[src/rtl/seq_divider.sv]
// seq_divider: multi-cycle signed restoring divider (quotient -> LO, remainder -> HI).
// Define DIVU_SUPPORT_EN to add the div_unsigned input, which selects unsigned division.
module seq_divider #(
    parameter int WIDTH = 32
) (
    input  logic             clk,
    input  logic             reset,
    input  logic             start,
`ifdef DIVU_SUPPORT_EN
    input  logic             div_unsigned,
`endif
    input  logic [WIDTH-1:0] dividend,
    input  logic [WIDTH-1:0] divisor,
    output logic [WIDTH-1:0] quotient,
    output logic [WIDTH-1:0] remainder,
    output logic             busy,
    output logic             done,
    output logic             div_zero
);

    typedef enum logic [2:0] {IDLE, SETUP, ITER, FIX, DONE} state_t;
    localparam int CW = $clog2(WIDTH + 1);

    state_t           state_q, state_d;
    logic [WIDTH-1:0] num_q, num_d, den_q, den_d;
    logic [WIDTH-1:0] quo_q, quo_d, rem_q, rem_d;
    logic [WIDTH:0]   part_q, part_d, shifted;
    logic [CW-1:0]    cnt_q, cnt_d;
    logic             qneg_q, qneg_d, rneg_q, rneg_d;
    logic             busy_q, busy_d, done_q, done_d, dz_q, dz_d;
    logic             ge;
    logic             uns_q;
`ifdef DIVU_SUPPORT_EN
    logic             uns_d;
`else
    assign uns_q = 1'b0;
`endif

    // Next-state logic: num_q doubles as the dividend magnitude and the shifting quotient.
    always_comb begin
        state_d = state_q;
        num_d   = num_q;
        den_d   = den_q;
        quo_d   = quo_q;
        rem_d   = rem_q;
        part_d  = part_q;
        cnt_d   = cnt_q;
        qneg_d  = qneg_q;
        rneg_d  = rneg_q;
`ifdef DIVU_SUPPORT_EN
        uns_d   = uns_q;
`endif
        shifted = {part_q[WIDTH-1:0], num_q[WIDTH-1]};
        ge      = shifted >= {1'b0, den_q};
        case (state_q)
            IDLE: if (start) begin
                state_d = SETUP;
                num_d   = dividend;
                den_d   = divisor;
`ifdef DIVU_SUPPORT_EN
                uns_d   = div_unsigned;
`endif
            end
            SETUP: if (den_q == '0) begin
                state_d = DONE;
            end else begin
                state_d = ITER;
                num_d   = (!uns_q && num_q[WIDTH-1]) ? -num_q : num_q;
                den_d   = (!uns_q && den_q[WIDTH-1]) ? -den_q : den_q;
                qneg_d  = !uns_q && (num_q[WIDTH-1] ^ den_q[WIDTH-1]);
                rneg_d  = !uns_q && num_q[WIDTH-1];
                part_d  = '0;
                cnt_d   = '0;
            end
            ITER: begin
                part_d = ge ? shifted - {1'b0, den_q} : shifted;
                num_d  = {num_q[WIDTH-2:0], ge};
                cnt_d  = cnt_q + 1'b1;
                if (cnt_q == CW'(WIDTH - 1)) state_d = FIX;
            end
            FIX: begin
                state_d = DONE;
                quo_d   = qneg_q ? -num_q : num_q;
                rem_d   = rneg_q ? -part_q[WIDTH-1:0] : part_q[WIDTH-1:0];
            end
            default: state_d = IDLE;
        endcase
        busy_d = state_d != IDLE;
        done_d = state_d == DONE;
        dz_d   = state_q == SETUP && den_q == '0;
    end

    // State and registered outputs; reset abandons any in-flight division.
    always_ff @(posedge clk or negedge reset) begin
        if (!reset) begin
            state_q <= IDLE;
            num_q   <= '0;
            den_q   <= '0;
            quo_q   <= '0;
            rem_q   <= '0;
            part_q  <= '0;
            cnt_q   <= '0;
            qneg_q  <= 1'b0;
            rneg_q  <= 1'b0;
            busy_q  <= 1'b0;
            done_q  <= 1'b0;
            dz_q    <= 1'b0;
        end else begin
            state_q <= state_d;
            num_q   <= num_d;
            den_q   <= den_d;
            quo_q   <= quo_d;
            rem_q   <= rem_d;
            part_q  <= part_d;
            cnt_q   <= cnt_d;
            qneg_q  <= qneg_d;
            rneg_q  <= rneg_d;
            busy_q  <= busy_d;
            done_q  <= done_d;
            dz_q    <= dz_d;
        end
    end

`ifdef DIVU_SUPPORT_EN
    // Signedness mode captured with the operands.
    always_ff @(posedge clk or negedge reset) begin
        if (!reset) uns_q <= 1'b0;
        else        uns_q <= uns_d;
    end
`endif

    assign quotient  = quo_q;
    assign remainder = rem_q;
    assign busy      = busy_q;
    assign done      = done_q;
    assign div_zero  = dz_q;

endmodule

[config.mk]
export PLATFORM = asap7
export DESIGN_NAME = seq_divider
export DESIGN_NICKNAME = d
export VERILOG_FILES = /design/src/rtl/seq_divider.sv
export SDC_FILE = /design/constraint.sdc
export NUM_CORES = 1
export LEC_CHECK = 0
export BUFFER_PORTS_ARGS = -buffer_cell BUFx2_ASAP7_75t_R
export CORE_MARGIN = 2.5
export CORE_UTILIZATION = 40
export CORNER = TC
export CTS_CLUSTER_SIZE = 8
export DETAILED_ROUTE_END_ITERATION = 10
export PLACE_DENSITY = 0.67
export SETUP_SLACK_MARGIN = 5.0
export SYNTH_ARGS = -nofsm -noshare
export SYNTH_HDL_FRONTEND = slang
export SYNTH_SLANG_ARGS = --single-unit
[constraint.sdc]
# times in ps, capacitances in fF
create_clock -name clk -period 540 [get_ports clk]
set_input_delay 54 -clock clk [delete_from_list [all_inputs] [get_ports clk]]
set_output_delay 54 -clock clk [all_outputs]
set_load 5 [all_outputs]
==> impl_metrics.json <==
{
  "wl_per_cell_um": 2.63,
  "worstSetupStartpoint": "den_q[1]",
  "drt-vias-per-instance": 8.11,
  "grt_pass1_wl_um": 7810,
  "r2r_slack_ps": 25,
  "routed_wl_um": 5230,
  "yosysUniqueCellTypes": 50,
  "vias": 16152,
  "reg2reg_from": "den_q[1]",
  "dp_slack_ps": 45.2,
  "grt_setup_unrepaired": "false",
  "crit_arrival_ps": 576,
  "synth_flop_cell": "DFFASRHQNx1",
  "ys_ff_latch": 173,
  "async_reset_ff_share_pct": 100,
  "path_clk_slew_ps": 15,
  "io_pins": 134,
  "ir_drop_mv": 3.89,
  "synth_seq_area_share_pct": 32.9,
  "antenna_left": 0,
  "finalWorstSetupSlack_ps": 25.1,
  "clockBufferDepth": 2,
  "fp.dieW_um": 27.3,
  "final_common_cell": "INVx1",
  "port_buffers": 133,
  "firstDrtPassIters": 4,
  "track_usage_pct": 8.29,
  "grt_max_degree": 72,
  "setup_viol": 0,
  "cts_buffers": 17,
  "slew_viol_final": 0,
  "cts_tree": "done",
  "critPathMaxFanout": 41,
  "root_buffer": "BUFx8",
  "min_period_over_period_pct": 95.4,
  "cts_sinks": 173,
  "drtIter0Drc": 407,
  "clk_latency_ps": 85,
  "final.setup_skew_ps": 8.97,
  "power_leakage_nw": 156,
  "start_kind": "flop",
  "finalSetupTns_ps": 0,
  "coreArea_sq_um": 487,
  "r2r_cells": 9,
  "worstMarginPinSlew_ps": 250,
  "drc": 0,
  "postCtsSetupRepairBufs": 0,
  "die_h_um": 27.3,
  "endpoint": "num_q[5]",
  "ctsHtreeMaxLevel": 4,
  "cap_violations": 0,
  "report.final.hold_viol_count": 0,
  "synth_area_sq_um": 199,
  "fp-row-count": 81,
  "avgSynthCellArea_sq_um": 0.128,
  "worstPathRequired_ps": 601,
  "n_antenna_cell": 0,
  "area_growth_pct": 12.8,
  "status": "completed",
  "die_area_sq_um": 747,
  "min_period_ps": 515,
  "overflow": 0,
  "path_class": "reg2reg",
  "powerDensity_nw_per_um2": 16700,
  "grt_pass1_vias": 13861,
  "final_cell_mix": "200 x INVx1, 191 x AO21x1, 173 x DFFASRHQNx1, 173 x TIEHIx1, 144 x BUFx2",
  "endpoint_kind": "flop",
  "n_fill_cell": 2467,
  "drive_above_1_share_pct": 32.8,
  "syn_inst": 1561,
  "hp-class": "in2reg",
  "final_core_util_pct": 46.2,
  "dp_hpwl_um": 3930,
  "place.gp.congestion": 0.603,
  "max-slew-margin-rel_pct": 22.0,
  "initial_core_util_pct": 41.0,
  "r2r-end": "num_q[5]",
  "yosys_warnings": 1,
  "fmax_mhz": 1940,
  "layout.nets": 1885
}
## kinds of logic (layout without fill, tap and decap cells)
family / after synthesis / count (layout) / synth area share [%]
AO/OA/AOI/OAI: 510 / 510 / 28.3
AND/OR/NAND/NOR: 446 / 446 / 20.8
buffers and inverters: 319 / 416 / 9.09
flip-flops: 173 / 173 / 32.9
XOR/XNOR: 98 / 98 / 7.88
adder cells (fa/ha/maj): 14 / 14 / 0.958
other: 1 / 173 / 0.0219
## worst max-delay path: stages (launching register included)
cell	delay [ps]
DFFASRHQNx1	82
AND4x2	53
AND4x2	50
AND4x1	46
AND5x2	48
OR2x6	43
AND2x4	27
AO21x2	64
OA21x2	44
AO21x2	16
## final cells by class
| cell class | count | area (sq um) | share of cell area [%] |
|---|---|---|---|
| clock buffers | 20 | 5.86 | 2.61 |
| clock inverters | 12 | 2.61 | 1.16 |
| inverters | 201 | 8.81 | 3.92 |
| multi-input cells | 1068 | 116 | 51.4 |
| flip-flops and latches | 173 | 65.6 | 29.2 |
| well taps | 162 | 4.72 | 2.10 |
| tie cells | 173 | 7.57 | 3.37 |
| repair buffers | 183 | 14.1 | 6.25 |
## repair_timing
action,4_1_cts,5_1_grt
endpoints found under the setup margin,0,0
resized for setup,0,0
hold endpoints to repair,73,1
hold buffers,11,1
## per-stage QoR
step	hold WS, ps	instances	total power, mW	instance area, sq um
6_report	6.96	1992	3.76	225
3_3_place_gp	70.0	1948	3.29	215
5_1_grt	2.49	1992	3.89	225
2_1_floorplan	32.8	1733	3.00	207
3_5_place_dp	70.0	1948	3.31	215
4_1_cts	0.216	1991	3.75	225
## worst min path at each step
stage,depth (start not counted),endpoint,slack (ps),startpoint
finish,3,den_q[0],7,divisor[0]
global route,3,den_q[19],2,divisor[19]
CTS,3,den_q[9],0.2,divisor[9]
detailed placement,2,quotient[1],70,quotient[1]
global placement,2,quotient[8],70,quotient[8]
floorplan,0,busy,33,reset
## sequential cells by signal, indices dropped and copies added (netlist names)
signal	count
den_q	32
done	1
qneg_q	1
busy	1
state_q	2
part_q	32
rneg_q	1
remainder	32
cnt_q	6
div_zero	1
quotient	32
num_q	32
## Yosys cell counts, types with 3 or more instances
cell | n | area, sq um
INVx1 | 200 | 8.75
AO32x1 | 62 | 7.23
NOR3x1 | 3 | 0.481
AO21x1 | 191 | 16.7
OA21x2 | 64 | 6.53
XNOR2x2 | 91 | 14.6
AOI211x1 | 4 | 0.700
OR4x1 | 9 | 0.919
DFFASRHQNx1 | 173 | 65.6
AO22x1 | 37 | 4.86
OAI21x1 | 31 | 3.62
OA211x2 | 31 | 3.62
AOI21x1 | 9 | 1.05
AO221x1 | 36 | 5.25
AO222x2 | 6 | 1.05
AND3x1 | 110 | 9.62
OR2x2 | 16 | 1.40
OR5x1 | 6 | 0.700
NOR2x1 | 24 | 2.10
AND2x2 | 111 | 9.71
AO31x2 | 4 | 0.933
BUFx2 | 105 | 7.65
BUFx6f | 8 | 1.17
NAND3x1 | 5 | 0.802
OR3x1 | 55 | 4.81
XOR2x2 | 7 | 1.12
AND4x1 | 33 | 3.37
AND5x1 | 10 | 1.17
AO22x2 | 18 | 2.62
MAJx2 | 13 | 1.71
AO21x2 | 9 | 0.919
NAND2x1 | 54 | 4.72
BUFx3 | 3 | 0.262
## power by group
part	internal (mW)	total, mW	leakage, nW	switching (mW)
combinational	1.24	2.50	116	1.26
clock	0.245	0.433	11.0	0.188
sequential	0.610	0.826	28.8	0.216
total	2.10	3.76	156	1.66
## metal layers
| layer | GRT usage, % | vias to the layer above | routed length, um |
|---|---|---|---|
| M7 | 0 | - | 0 |
| M2 | 19.5 | 9013 | 1980 |
| M6 | 0 | 0 | 0 |
| M3 | 16.2 | 1147 | 2490 |
| M5 | 1.86 | 0 | 149 |
| M4 | 2.84 | 121 | 610 |
| M1 | - | 5871 | - |
Power figures use the tool's default switching activity.
